`src/rtl/shift_pkg.sv`:
```
// Shared encodings for the mode-controlled shift register and its command sequencer.
// The op codes double as the register's M input, so a captured op can drive M directly.
package shift_pkg;

    localparam logic [1:0] OP_HOLD     = 2'b00;
    localparam logic [1:0] OP_LOAD     = 2'b01;
    localparam logic [1:0] OP_ROTATE   = 2'b10;
    localparam logic [1:0] OP_SHIFT_IN = 2'b11;

    localparam logic [1:0] S_IDLE = 2'b00;
    localparam logic [1:0] S_RUN  = 2'b01;
    localparam logic [1:0] S_DONE = 2'b10;

endpackage

```
`src/rtl/seq_cnt.sv`:
```
// Loadable down counter with a zero flag; it saturates at zero instead of wrapping.
module seq_cnt #(
    parameter int CNT_W = 4
) (
    input  logic             clk,
    input  logic             reset,
    input  logic             load_i,
    input  logic [CNT_W-1:0] value_i,
    input  logic             dec_i,
    output logic             zero_o
);

    logic [CNT_W-1:0] count_q;
    logic [CNT_W-1:0] count_d;

    always_comb begin
        count_d = count_q;
        if (load_i) begin
            count_d = value_i;
        end else if (dec_i && (count_q != '0)) begin
            count_d = count_q - CNT_W'(1);
        end
    end

    always_ff @(posedge clk or negedge reset) begin
        if (!reset) begin
            count_q <= '0;
        end else begin
            count_q <= count_d;
        end
    end

    assign zero_o = (count_q == '0);

endmodule

```
`src/rtl/shift_seq.sv`:
```
// Command sequencer for the 4-bit mode-controlled shift register: one command per handshake,
// driving M, D and SI for the requested number of cycles, then a single-cycle done pulse.
module shift_seq
    import shift_pkg::*;
#(
    parameter int WIDTH = 4,
    parameter int CNT_W = 4
) (
    input  logic             clk,
    input  logic             reset,
    input  logic             cmd_valid,
    output logic             cmd_ready,
    input  logic [1:0]       cmd_op,
    input  logic [CNT_W-1:0] cmd_count,
    input  logic [WIDTH-1:0] cmd_data,
    output logic [1:0]       M,
    output logic [WIDTH-1:0] D,
    output logic             SI,
    output logic             busy,
    output logic             done
);

    logic [1:0]       state_q, state_d;
    logic [1:0]       op_q, op_d;
    logic [WIDTH-1:0] data_q, data_d;
    logic [CNT_W-1:0] bitIdx_q, bitIdx_d;
    logic [1:0]       M_q, M_d;
    logic [WIDTH-1:0] D_q, D_d;
    logic             SI_q, SI_d;
    logic             busy_q, busy_d;
    logic             done_q, done_d;

    logic [CNT_W-1:0] effCount;
    logic             cntLoad;
    logic [CNT_W-1:0] cntLoadVal;
    logic             cntDec;
    logic             cntZero;
    logic             nextSerialBit;

    seq_cnt #(
        .CNT_W(CNT_W)
    ) u_cnt (
        .clk    (clk),
        .reset  (reset),
        .load_i (cntLoad),
        .value_i(cntLoadVal),
        .dec_i  (cntDec),
        .zero_o (cntZero)
    );

    assign effCount      = (cmd_op == OP_LOAD) ? CNT_W'(1) : cmd_count;
    // Bits beyond the data word are sent as zeros, so the masked lookup is gated by the index range.
    assign nextSerialBit = (int'(bitIdx_q) < WIDTH) && (|(data_q & (WIDTH'(1) << bitIdx_q)));

    always_comb begin
        state_d    = state_q;
        op_d       = op_q;
        data_d     = data_q;
        bitIdx_d   = bitIdx_q;
        M_d        = OP_HOLD;
        D_d        = D_q;
        SI_d       = 1'b0;
        busy_d     = 1'b0;
        done_d     = 1'b0;
        cntLoad    = 1'b0;
        cntLoadVal = effCount - CNT_W'(1);
        cntDec     = 1'b0;

        case (state_q)
            S_IDLE: begin
                if (cmd_valid) begin
                    op_d   = cmd_op;
                    data_d = cmd_data;
                    busy_d = 1'b1;
                    if (effCount == '0) begin
                        state_d = S_DONE;
                        done_d  = 1'b1;
                    end else begin
                        // The first operation cycle is presented straight from the accepting edge.
                        state_d  = S_RUN;
                        M_d      = cmd_op;
                        cntLoad  = 1'b1;
                        bitIdx_d = CNT_W'(1);
                        if (cmd_op == OP_LOAD) begin
                            D_d = cmd_data;
                        end
                        if (cmd_op == OP_SHIFT_IN) begin
                            SI_d = cmd_data[0];
                        end
                    end
                end
            end
            S_RUN: begin
                busy_d = 1'b1;
                if (cntZero) begin
                    state_d = S_DONE;
                    done_d  = 1'b1;
                end else begin
                    cntDec   = 1'b1;
                    M_d      = op_q;
                    bitIdx_d = bitIdx_q + CNT_W'(1);
                    if (op_q == OP_SHIFT_IN) begin
                        SI_d = nextSerialBit;
                    end
                end
            end
            S_DONE: begin
                state_d = S_IDLE;
            end
            default: begin
                state_d = S_IDLE;
            end
        endcase
    end

    always_ff @(posedge clk or negedge reset) begin
        if (!reset) begin
            state_q  <= S_IDLE;
            op_q     <= OP_HOLD;
            data_q   <= '0;
            bitIdx_q <= '0;
            M_q      <= OP_HOLD;
            D_q      <= '0;
            SI_q     <= 1'b0;
            busy_q   <= 1'b0;
            done_q   <= 1'b0;
        end else begin
            state_q  <= state_d;
            op_q     <= op_d;
            data_q   <= data_d;
            bitIdx_q <= bitIdx_d;
            M_q      <= M_d;
            D_q      <= D_d;
            SI_q     <= SI_d;
            busy_q   <= busy_d;
            done_q   <= done_d;
        end
    end

    assign cmd_ready = (state_q == S_IDLE);
    assign M         = M_q;
    assign D         = D_q;
    assign SI        = SI_q;
    assign busy      = busy_q;
    assign done      = done_q;

endmodule

```
`config.mk`:
```
export PLATFORM = ihp-sg13g2
export DESIGN_NAME = shift_seq
export DESIGN_NICKNAME = d
export VERILOG_FILES = /design/src/rtl/shift_pkg.sv /design/src/rtl/seq_cnt.sv /design/src/rtl/shift_seq.sv
export SDC_FILE = /design/constraint.sdc
export NUM_CORES = 1
export LEC_CHECK = 0
export ABC_CLOCK_PERIOD_IN_PS = 3040
export BUFFER_PORTS_ARGS = -buffer_cell sg13g2_buf_1
export CAP_MARGIN = 40
export CORE_UTILIZATION = 45
export CTS_CLUSTER_SIZE = 4
export DETAILED_ROUTE_END_ITERATION = 7
export PLACE_DENSITY = 0.72
export SLEW_MARGIN = 20
export SYNTH_ARGS = -nofsm -noshare
export SYNTH_HDL_FRONTEND = slang
export SYNTH_HIERARCHICAL = 1
export SYNTH_SLANG_ARGS = --single-unit
```
`constraint.sdc`:
```
create_clock -name clk -period 3.04 [get_ports clk]
set_clock_uncertainty 0.05 [all_clocks]
set_input_delay 0.304 -clock clk [delete_from_list [all_inputs] [get_ports clk]]
set_output_delay 0.304 -clock clk [all_outputs]
set_load 0.05 [all_outputs]
```
==> summary.txt, run 1 <==
GRT
  • Initial antenna violation count: 0
  • Vias in the first global route: 857
  • All-layer global routing usage: 5.076%
  • Largest net degree at the start of global routing: 9
  • Grt ovf: 0
  • Global-route wire length before repair: 5.774 mm

Timing
  • Final setup fails: 0
  • Tcrit/Tclk final: 43.51%
  • Setup TNS: 0 ns
  • Fmax achieved: 0.7560 GHz
  • Final hold slack: 0.2427 ns
  • Slew @ Worst Pin: 0.3245 ns
  • Max-fanout violation count: 0
  • Post-layout min period: 1.323 ns
  • Hold Vio Cnt, Final: 0
  • Worst slew margin: 87.06%
  • RSZ-0062 raised after global routing: no
  • Final slew viol count: 0

Clock tree
  • Post-CTS Setup Bufs: 0
  • Clock root buffer: buf_2
  • Hold Buf Count CTS: 0
  • H-Tree Depth: 2
  • TritonCTS Buffers: 5
  • TritonCTS clock tree: done
  • Clk Latency, worst-skew pair: 0.21 ns
  • CTS max path bufs: 2
  • CTS sink cnt: 25
  • CTS resizes: 0
  • Clock-pin slew on the worst setup and hold paths: 0.08 ns

Power and ir drop
  • Net Sw Power: 387.9 µW
  • Combinational fraction of design power: 34.7%
  • VDD IR-drop max: 2.138 mV
  • Leakage power: 135.1 nW
  • Sw frac: 31.11%
  • Clock power frac: 8.1%
  • Design internal power: 858.9 µW
  • Flop pwr share: 57.2%
  • PwrDens: 515.2 nW/µm²

Drt
  • WL/cell: 25.49 µm
  • Antenna Violating Nets Remaining: 0
  • Via density: 6.155
  • Vias: 874
  • DR pass1 iterations: 4
  • Detail Route Metal3 WL: 1.384 mm
  • First DRT Iteration DRCs: 97
  • Routed WL: 3.620 mm
  • Drc violations: 0
  • Metal4 WL: 125 µm
  • Metal2 Routed Length: 2.111 mm

Die
  • CORE AREA: 4411 µm²
  • Standard-cell rows: 17
  • Die Area: 10880 µm²
  • Initial Utilization: 49.03%
  • # Taps: 0
  • DIE WIDTH: 104.3 µm
  • Height of the die: 104.3 µm
  • Io pins: 23

Yosys
  • Yosys warns: 4
  • Synth Instances: 107
  • Ys flop type: dfrbpq_1
  • Syn Area/Cell: 20.21 µm²
  • Count of cell types in the netlist: 29
  • Sequential share of the synthesized area: 56.63%
  • Synth top cells by count: 25 x dfrbpq_1, 12 x o21ai_1, 8 x nor2_1
  • Mapped Nets: 120
  • Count leader, synth: dfrbpq_1
  • Post-Synthesis Cell Area: 2163 µm²
  • Yosys top cell area share: 56.63%
  • Post-synth top area cell: dfrbpq_1
  • Synth area leaders: dfrbpq_1 57%, mux2_2 5.5%, mux2_1 5.0%
  • Yosys reg bits: 25

Cells and area
  • Area growth syn-to-layout: 11.91%
  • Non-Filler Instances: 142
  • Final #Nets: 154
  • Final Util: 54.87%
  • Layout filler cell count: 248
  • Diode count: 0
  • Design Area, Final: 2420 µm²
  • Layout cell share with drive strength beyond 1: 15.49%

Placed design
  • Placed cell count: 134
  • GPL Wtd Cong: 0.5059
  • DP HPWL: 2.913 mm
  • Post-place instance area: 2359 µm²
  • Buffers on Ports: 22

Critical path
  • Data arrival, critical path: 1.37 ns
  • CP endpoint kind: register
  • CP Data Required Time: 3.08 ns
  • Worst reg2reg endpoint: u_cnt/count_q[0]
  • RR Startpoint: u_cnt/count_q[1]
  • R2r setup slk: 1.72 ns
  • Worst Path Max Fanout: 7
  • Crit path kind: register to register
  • Worst Setup SP: u_cnt/count_q[1]
  • Worst Reg2Reg Path Length in Cells: 6
  • Worst setup SP type: register

Flow run
  • Max-cap viol count: 0

Min path
  • Hold endpoint: D[3]
  • Hold Path Cell Cnt: 2
  • Worst Hold Launch: cmd_data[3]
  • Worst min path class: input pin to register

Status
  • Status: complete, no violations
## state kept, by name (all words and copies together) (netlist names)
register       cells
done               1
SI                 1
u_cnt/count_q      4
bitIdx_q           4
busy               1
state_q            2
D                  4
op_q               2
M                  2
data_q             4
## metal layers
metal	GRT usage, %	up-vias	part of all wire, %
Metal5	0	-	0
Metal2	14.79	381	58
Metal1	-	464	-
Metal4	0	0	3.5
Metal3	6.602	29	38
## power by group through the flow
| stage | registers, mW | clock network (mW) | logic [mW] |
|---|---|---|---|
| after floorplan | 0.787 | 0 | 0.254 |
| after global placement | 0.716 | 0 | 0.425 |
| after detailed placement | 0.721 | 0 | 0.433 |
| after CTS | 0.712 | 0.107 | 0.435 |
| after global routing | 0.721 | 0.118 | 0.472 |
| final | 0.713 | 0.101 | 0.433 |
## final cells by class
cell class	count	area, µm²	area share, %
Clock buffer	5	45.36	1.874
Clock inverter	3	16.33	0.6747
Inverter	7	43.55	1.799
Multi-Input combinational cell	75	894.5	36.96
Sequential cell	25	1225	50.60
Timing Repair Buffer	27	196.0	8.096
## critical path, stage by stage, from the launching register on
cell and delay (ns):
dfrbpq_1 0.25, nor4_2 0.31, nand2b_2 0.21, inv_1 0.12
nand2b_2 0.08, o21ai_1 0.07, mux2_1 0.13
## worst max path at each step
stage	end	slack, ns	cells past startpoint
after floorplan	u_cnt/count_q[0]	1.85	5
after global placement	u_cnt/count_q[2]	1.64	9
after detailed placement	u_cnt/count_q[2]	1.59	9
after CTS	u_cnt/count_q[0]	1.73	6
after global routing	u_cnt/count_q[1]	1.62	6
final	u_cnt/count_q[0]	1.72	6
## layout by cell type, fill, tap and decap left out, types with 4 or more instances in the layout
cell | netlist | routed
dfrbpq_1 | 25 | 25
mux2_1 | 6 | 6
buf_1 | 0 | 27
o21ai_1 | 12 | 12
nand2_1 | 4 | 4
inv_1 | 6 | 9
mux2_2 | 6 | 6
nand3_1 | 5 | 5
nor2_1 | 8 | 8
buf_2 | 0 | 5
## cells by family after synthesis
| logic type | count (synthesis) | share of synthesized area (%) |
|---|---|---|
| buffers and inverters | 7 | 2.013 |
| AO/OA/AOI/OAI | 19 | 8.555 |
| XOR/XNOR | 2 | 1.342 |
| AND/OR/NAND/NOR | 41 | 19.13 |
| multiplexers | 13 | 12.33 |
| flip-flops | 25 | 56.63 |
## metrics by stage
step	setup WS (ns)	power (mW)
after detailed placement	1.592	1.154
after CTS	1.735	1.254
after global placement	1.636	1.140
after floorplan	1.849	1.042
final	1.717	1.247
after global routing	1.620	1.310
No activity file was read; power rests on OpenSTA's default activity.
==> inputs of run 2 (changes only) <==
--- a/config.mk
+++ b/config.mk
@@ -5,13 +5,13 @@
 export SDC_FILE = /design/constraint.sdc
 export NUM_CORES = 1
 export LEC_CHECK = 0
-export ABC_CLOCK_PERIOD_IN_PS = 3040
+export ABC_CLOCK_PERIOD_IN_PS = 1100
 export BUFFER_PORTS_ARGS = -buffer_cell sg13g2_buf_1
 export CAP_MARGIN = 40
 export CORE_UTILIZATION = 45
 export CTS_CLUSTER_SIZE = 4
 export DETAILED_ROUTE_END_ITERATION = 7
-export PLACE_DENSITY = 0.72
+export PLACE_DENSITY = 0.75
 export SLEW_MARGIN = 20
 export SYNTH_ARGS = -nofsm -noshare
 export SYNTH_HDL_FRONTEND = slang
==> constraint.sdc (replaced) <==
create_clock -name clk -period 1.1 [get_ports clk]
set_clock_uncertainty 0.05 [all_clocks]
set_input_delay 0.11 -clock clk [delete_from_list [all_inputs] [get_ports clk]]
set_output_delay 0.11 -clock clk [all_outputs]
set_load 0.05 [all_outputs]
==> run 2 against run 1 <==
  * Flip-flop and latch count did not move
  * Design area rose by 4.3%
  * Non-clock buffer count rose by 11
  * Wire length shrank 2.5%
  * Die area unchanged
  * Sequential share of layout area decreased by 2.0 points
  * Register-to-register slack worse by 1.6 ns
  * Global-route usage shrank 0.13 points
  * First-iteration DRC count down 37%
  * Sequential power rose to 2.7 times the previous value
  * Combinational power grew to 3.0 times the previous value
  * Utilization rose by 2.4 points
  * Critical endpoint is now SI
==> summary.txt, run 2 (synthesis gave the netlist of run 1 again) <==
Timing
  • Final hold slack: 0.05830 ns (-0.1844 ns)
  • Worst slew margin: 91.19% (+4.1 points)
  • Slew @ Worst Pin: 0.2210 ns (-0.1035 ns)
  • Fmax achieved: 1.006 GHz (+33%)
  • Final setup fails: 0 (unchanged)
  • Max-fanout violation count: 0 (unchanged)
  • Post-layout min period: 0.9940 ns (-0.3287 ns)
  • RSZ-0062 raised after global routing: no
  • Hold Vio Cnt, Final: 0 (unchanged)
  • Final slew viol count: 0 (unchanged)
  • Tcrit/Tclk final: 90.37% (+47 points)

Die
  • Height of the die: 104.3 µm (unchanged)
  • Die Area: 10880 µm² (unchanged)
  • CORE AREA: 4411 µm² (unchanged)
  • Standard-cell rows: 17 (unchanged)
  • Initial Utilization: 49.03% (unchanged)
  • DIE WIDTH: 104.3 µm (unchanged)
  • Io pins: 23 (unchanged)
  • # Taps: 0 (unchanged)

Cells and area
  • Layout cell share with drive strength beyond 1: 18.30% (+2.8 points)
  • Final #Nets: 165 (+7.1%)
  • Most frequent cells in the layout: 35 x buf_1, 23 x dfrbpq_1, 12 x o21ai_1, 8 x nor2_1, 8 x inv_1
  • Area growth syn-to-layout: 16.78%
  • Diode count: 0 (unchanged)
  • Design Area, Final: 2526 µm² (+4.3%)
  • Most common cell after layout, fill and taps aside: buf_1
  • Final Util: 57.26% (+2.4 points)
  • Non-Filler Instances: 153 (+7.7%)

Critical path
  • CP endpoint kind: register
  • CP Data Required Time: 1.12 ns (-1.96 ns)
  • Crit path kind: register to register
  • Data arrival, critical path: 1.01 ns (-0.36 ns)
  • Worst Path Max Fanout: 6 (-1)
  • Critical-path cell list: nor4_2 -> buf_1 -> nor3_1 -> nand4_1 -> o21ai_1
  • Slowest stage delay, CP: 0.24 ns (-0.07 ns)
  • Slowest cell on crit path: dfrbpq_1
  • Worst Path Buf+Inv: 1 (unchanged)
  • Worst Reg2Reg Path Length in Cells: 5 (-1)
  • Critical path's top delay family: simple AND/OR/NAND/NOR gates
  • RR Startpoint: u_cnt/count_q[2]
  • Worst setup SP type: register
  • Worst reg2reg endpoint: SI
  • R2r setup slk: 0.11 ns (-1.61 ns)
  • Worst Setup SP: u_cnt/count_q[2]

Clock tree
  • CTS max path bufs: 2 (unchanged)
  • H-Tree Depth: 2 (unchanged)
  • Clock-pin slew on the worst setup and hold paths: 0.07 ns (about the same)
  • Clk Latency, worst-skew pair: 0.20 ns (about the same)
  • TritonCTS clock tree: done
  • TritonCTS Buffers: 5 (unchanged)
  • Hold Buf Count CTS: 0 (unchanged)
  • CTS sink cnt: 25 (unchanged)
  • Clock root buffer: buf_2

Drt
  • WL/cell: 23.06 µm (-9.5%)
  • DR pass1 iterations: 4 (unchanged)
  • First DRT Iteration DRCs: 61 (-37%)
  • Metal4 WL: 66 µm (-47%)
  • Vias: 887 (+1.5%)
  • Metal2 Routed Length: 1.942 mm (-8.0%)
  • Routed WL: 3.528 mm (-2.5%)
  • Detail Route Metal3 WL: 1.520 mm (+9.8%)
  • Via density: 5.797 (-5.8%)
  • Top Layer Used: Metal4
  • Antenna Violating Nets Remaining: 0 (unchanged)
  • Drc violations: 0 (unchanged)

GRT
  • Global-route wire length before repair: 5.875 mm (+1.7%)
  • Largest net degree at the start of global routing: 9 (unchanged)
  • Vias in the first global route: 952 (+11%)
  • Initial antenna violation count: 0 (unchanged)
  • Grt ovf: 0 (unchanged)
  • All-layer global routing usage: 4.941% (-0.13 points)

Status
  • Status: complete, no violations

Min path
  • Worst Hold Launch: cmd_data[3]
  • Hold endpoint: D[3]
  • Worst min path class: input pin to register
  • Hold Path Cell Cnt: 2 (unchanged)

Power and ir drop
  • PwrDens: 1406 nW/µm² (+170%)
  • Total power: 3.551 mW (+180%)
  • Leakage power: 127.4 nW (-5.7%)
  • VDD IR-drop max: 6.194 mV (+190%)

Placed design
  • Placed cell count: 140 (+4.5%)
  • GPL Wtd Cong: 0.5082 (+0.45%)
  • Post-place instance area: 2426 µm² (+2.8%)
  • Buffers on Ports: 22 (unchanged)
  • DP HPWL: 2.787 mm (-4.3%)

Flow run
  • Max-cap viol count: 0 (unchanged)
-- run 2: cell count changes in the layout (fill, tap and decap cells not counted), sizes merged --
cell,previous run,this run
buf,32,43
-- run 2: worst register-to-register path: cells and delay by family (launching register included) --
| kind | cells | stage delay [ns] |
|---|---|---|
| buf+inv | 1 | 0.13 |
| simple gates | 3 | 0.39 |
| flops | 1 | 0.24 |
| compound gates | 1 | 0.06 |
-- run 2: where the power goes --
part / total (mW) / internal [mW] / switching [mW]
logic: 1.31 / 0.578 / 0.729
registers: 1.96 / 1.79 / 0.177
clock network: 0.282 / 0.0996 / 0.183
total: 3.55 / 2.46 / 1.09
-- run 2: worst max-delay path by stage --
stage,to,slack (ns),cells past startpoint
floorplan,u_cnt/count_q[0],-0.08,5
CTS,u_cnt/count_q[1],0.07,6
detailed placement,u_cnt/count_q[2],0.03,8
finish,SI,0.11,5
global placement,u_cnt/count_q[2],0.07,8
global route,u_cnt/count_q[1],0.03,7
-- run 2: layout make-up --
class	count	area (µm²)
Inverter	7	45.36
Clock buffer	5	45.36
Multi-Input combinational cell	75	894.5
Timing Repair Buffer	38	295.7
Fill cell	251	1885
Clock inverter	3	16.33
Sequential cell	25	1228
-- run 2: per-layer routing --
layer	up-vias	global-route usage [%]
Metal5	-	0
Metal4	0	0
Metal3	14	7.473
Metal2	385	13.00
Metal1	488	-
-- run 2: stage by stage --
step	setup slack, ns	setup TNS [ns]
3_5_place_dp	0.02603	0
2_1_floorplan	-0.08130	-0.2602
3_3_place_gp	0.07157	0
4_1_cts	0.06600	0
6_report	0.1060	0
5_1_grt	0.03307	0
-- run 2: repair_timing --
action,4_1_cts,5_1_grt
setup buffers,0,5
resized for setup,0,1
setup endpoints to repair,0,1
==> inputs of run 3 (changes only) <==
--- a/config.mk
+++ b/config.mk
@@ -5,13 +5,13 @@
 export SDC_FILE = /design/constraint.sdc
 export NUM_CORES = 1
 export LEC_CHECK = 0
-export ABC_CLOCK_PERIOD_IN_PS = 1100
+export ABC_CLOCK_PERIOD_IN_PS = 1080
 export BUFFER_PORTS_ARGS = -buffer_cell sg13g2_buf_1
 export CAP_MARGIN = 40
 export CORE_UTILIZATION = 45
 export CTS_CLUSTER_SIZE = 4
 export DETAILED_ROUTE_END_ITERATION = 7
-export PLACE_DENSITY = 0.75
+export PLACE_DENSITY = 0.72
 export SLEW_MARGIN = 20
 export SYNTH_ARGS = -nofsm -noshare
 export SYNTH_HDL_FRONTEND = slang
==> constraint.sdc (replaced) <==
create_clock -name clk -period 1.08 [get_ports clk]
set_clock_uncertainty 0.05 [all_clocks]
set_input_delay 0.108 -clock clk [delete_from_list [all_inputs] [get_ports clk]]
set_output_delay 0.108 -clock clk [all_outputs]
set_load 0.05 [all_outputs]
==> run 3 against run 2 <==
  * Combinational power hardly changed
  * Fmax is 1.6% higher
  * Global-route usage is 0.31 points higher
  * Register-to-register slack hardly changed
  * First-iteration DRC count is 11% higher
  * Sequential share of layout area is 0.43 points higher
  * Design area is 0.57% lower
  * Final cell count is 0.65% lower
  * Non-clock buffer count is 1 lower
  * Highest routed layer unchanged
==> summary.txt, run 3 (synthesis gave the netlist of run 1 again) <==
Placed design
  • Post-place instance area: 2442 µm² (+0.67%)
  • DP HPWL: 2.884 mm (+3.5%)
  • Buffers on Ports: 22 (unchanged)
  • GPL Wtd Cong: 0.4731 (-6.9%)
  • Post-place setup slack: 0.03027 ns (+0.004247 ns)

Critical path
  • Worst Reg2Reg Path Length in Cells: 6 (+1)
  • CP endpoint kind: register
  • Crit path kind: register to register
  • Worst setup SP type: register
  • Worst Path Max Fanout: 8 (+2)
  • RR Startpoint: state_q[0]
  • R2r setup slk: 0.10 ns (about the same)
  • Worst reg2reg endpoint: M[1]
  • CP Data Required Time: 1.13 ns (about the same)
  • Data arrival, critical path: 1.03 ns (+0.02 ns)

Clock tree
  • TritonCTS Buffers: 5 (unchanged)
  • Post-CTS Setup Bufs: 0 (unchanged)
  • H-Tree Depth: 2 (unchanged)
  • CTS sink cnt: 25 (unchanged)
  • CTS max path bufs: 2 (unchanged)
  • Clock-pin slew on the worst setup and hold paths: 0.08 ns (about the same)
  • Hold Buf Count CTS: 0 (unchanged)
  • Clock root buffer: buf_2
  • Clk Latency, worst-skew pair: 0.21 ns (about the same)
  • TritonCTS clock tree: done

Die
  • Die Area: 10880 µm² (unchanged)
  • Io pins: 23 (unchanged)
  • # Taps: 0 (unchanged)
  • Height of the die: 104.3 µm (unchanged)
  • Initial Utilization: 49.03% (unchanged)
  • CORE AREA: 4411 µm² (unchanged)
  • DIE WIDTH: 104.3 µm (unchanged)
  • Standard-cell rows: 17 (unchanged)

Cells and area
  • Most common cell after layout, fill and taps aside: buf_1
  • Area taken by flip-flops and latches: 1232 µm² (+0.30%)
  • Layout filler cell count: 255 (+1.6%)
  • Final #Nets: 164 (-0.61%)
  • Multi-input logic area: 894.5 µm² (unchanged)
  • Layout cell share with drive strength beyond 1: 21.05% (+2.8 points)
  • Design Area, Final: 2511 µm² (-0.57%)
  • Most frequent cells in the layout: 32 x buf_1, 21 x dfrbpq_1, 12 x o21ai_1, 10 x buf_2
  • Diode count: 0 (unchanged)
  • Area growth syn-to-layout: 16.11%

Power and ir drop
  • Leakage power: 128.2 nW (+0.63%)
  • Clock power frac: 8.3% (+0.3 points)
  • Design internal power: 2.484 mW (+0.84%)
  • Combinational fraction of design power: 36.1% (-0.7 points)
  • PwrDens: 1436 nW/µm² (+2.2%)
  • Sw frac: 31.13% (+0.49 points)
  • Flop pwr share: 55.6% (+0.4 points)
  • VDD IR-drop max: 9.027 mV (+46%)
  • Net Sw Power: 1.123 mW (+3.2%)
  • Total power: 3.607 mW (+1.6%)

GRT
  • Grt ovf: 0 (unchanged)
  • Initial antenna violation count: 0 (unchanged)
  • All-layer global routing usage: 5.249% (+0.31 points)
  • Largest net degree at the start of global routing: 9 (unchanged)
  • Global-route wire length before repair: 6.199 mm (+5.5%)
  • Vias in the first global route: 1022 (+7.4%)

Drt
  • Vias: 921 (+3.8%)
  • DR pass1 iterations: 4 (unchanged)
  • WL/cell: 24.24 µm (+5.1%)
  • Routed WL: 3.685 mm (+4.5%)
  • Antenna Violating Nets Remaining: 0 (unchanged)
  • First DRT Iteration DRCs: 68 (+11%)
  • Via density: 6.059 (+4.5%)
  • Drc violations: 0 (unchanged)

Timing
  • Final WS setup: 0.1018 ns (-0.004183 ns)
  • Final slew viol count: 0 (unchanged)
  • Final setup fails: 0 (unchanged)
  • Slew @ Worst Pin: 0.2237 ns (+0.002773 ns)
  • Fmax achieved: 1.022 GHz (+1.6%)
  • Hold Vio Cnt, Final: 0 (unchanged)
  • RSZ-0062 raised after global routing: no
  • Setup TNS: 0 ns (unchanged)
  • Final hold slack: 0.04604 ns (-0.01226 ns)
  • Post-layout min period: 0.9782 ns (-0.01582 ns)
  • Max-fanout violation count: 0 (unchanged)
  • Worst slew margin: 91.08% (-0.11 points)
  • Tcrit/Tclk final: 90.58% (+0.21 points)

Min path
  • Hold endpoint: D[1]
  • Worst Hold Launch: cmd_data[1]
  • Worst min path class: input pin to register
  • Hold Path Cell Cnt: 2 (unchanged)

Status
  • Status: complete, no violations

Flow run
  • Max-cap viol count: 0 (unchanged)
==> run 3: cell types whose count changed in the layout (fill, tap and decap cells not counted), sizes merged <==
| cell | before | now |
|---|---|---|
| buf | 43 | 42 |
==> run 3: area by class of cell <==
| class | instances | area share [%] |
|---|---|---|
| sequential | 25 | 49.06 |
| multi-input combinational | 75 | 35.62 |
| timing repair buffer | 37 | 11.05 |
| clock buffer | 5 | 1.806 |
| inverter | 7 | 1.806 |
| clock inverter | 3 | 0.6503 |
==> run 3: worst max-delay path by stage <==
stage | from | to | slack, ns | cells after the start
after floorplan | state_q[0] | u_cnt/count_q[0] | -0.10 | 5
after global placement | cmd_count[1] | u_cnt/count_q[2] | 0.08 | 8
after detailed placement | cmd_count[1] | bitIdx_q[2] | 0.03 | 7
after CTS | u_cnt/count_q[0] | bitIdx_q[2] | 0.06 | 5
after global routing | u_cnt/count_q[3] | SI | 0.04 | 5
final | state_q[0] | M[1] | 0.10 | 6
==> run 3: metal layers <==
layer   up-vias  wire (µm)  GRT usage [%]  share of wire (%)
Metal4        0         63              0                1.7
Metal5        -          0              0                  0
Metal3       11       1720          8.378                 47
Metal1      484          -              -                  -
Metal2      426       1901          13.22                 52
==> run 3: worst max-delay path, stage by stage (launching register included) <==
cell and delay, ns:
dfrbpq_2 0.22, nor2_2 0.11, nand2_2 0.06, or2_2 0.16, inv_4 0.05, buf_1 0.11
a21o_1 0.12
==> run 3: repair_timing <==
item,4_1_cts,5_1_grt
gates resized for setup,0,4
endpoints found under the setup margin,0,4
hold endpoints to repair,0,0
==> run 3: power by group through the flow <==
stage	sequential (mW)	clock [mW]	combinational, mW
final	2.00	0.301	1.30
after floorplan	2.22	0	0.716
after CTS	2.00	0.300	1.29
after global placement	2.01	0	1.27
after global routing	2.04	0.339	1.42
after detailed placement	2.03	0	1.29
==> run 3: metrics by stage <==
step | utilization, % | std cells
6_report | 56.93 | 152
4_1_cts | 56.77 | 152
3_5_place_dp | 55.37 | 144
5_1_grt | 56.93 | 152
2_1_floorplan | - | 107
3_3_place_gp | 55.37 | 144
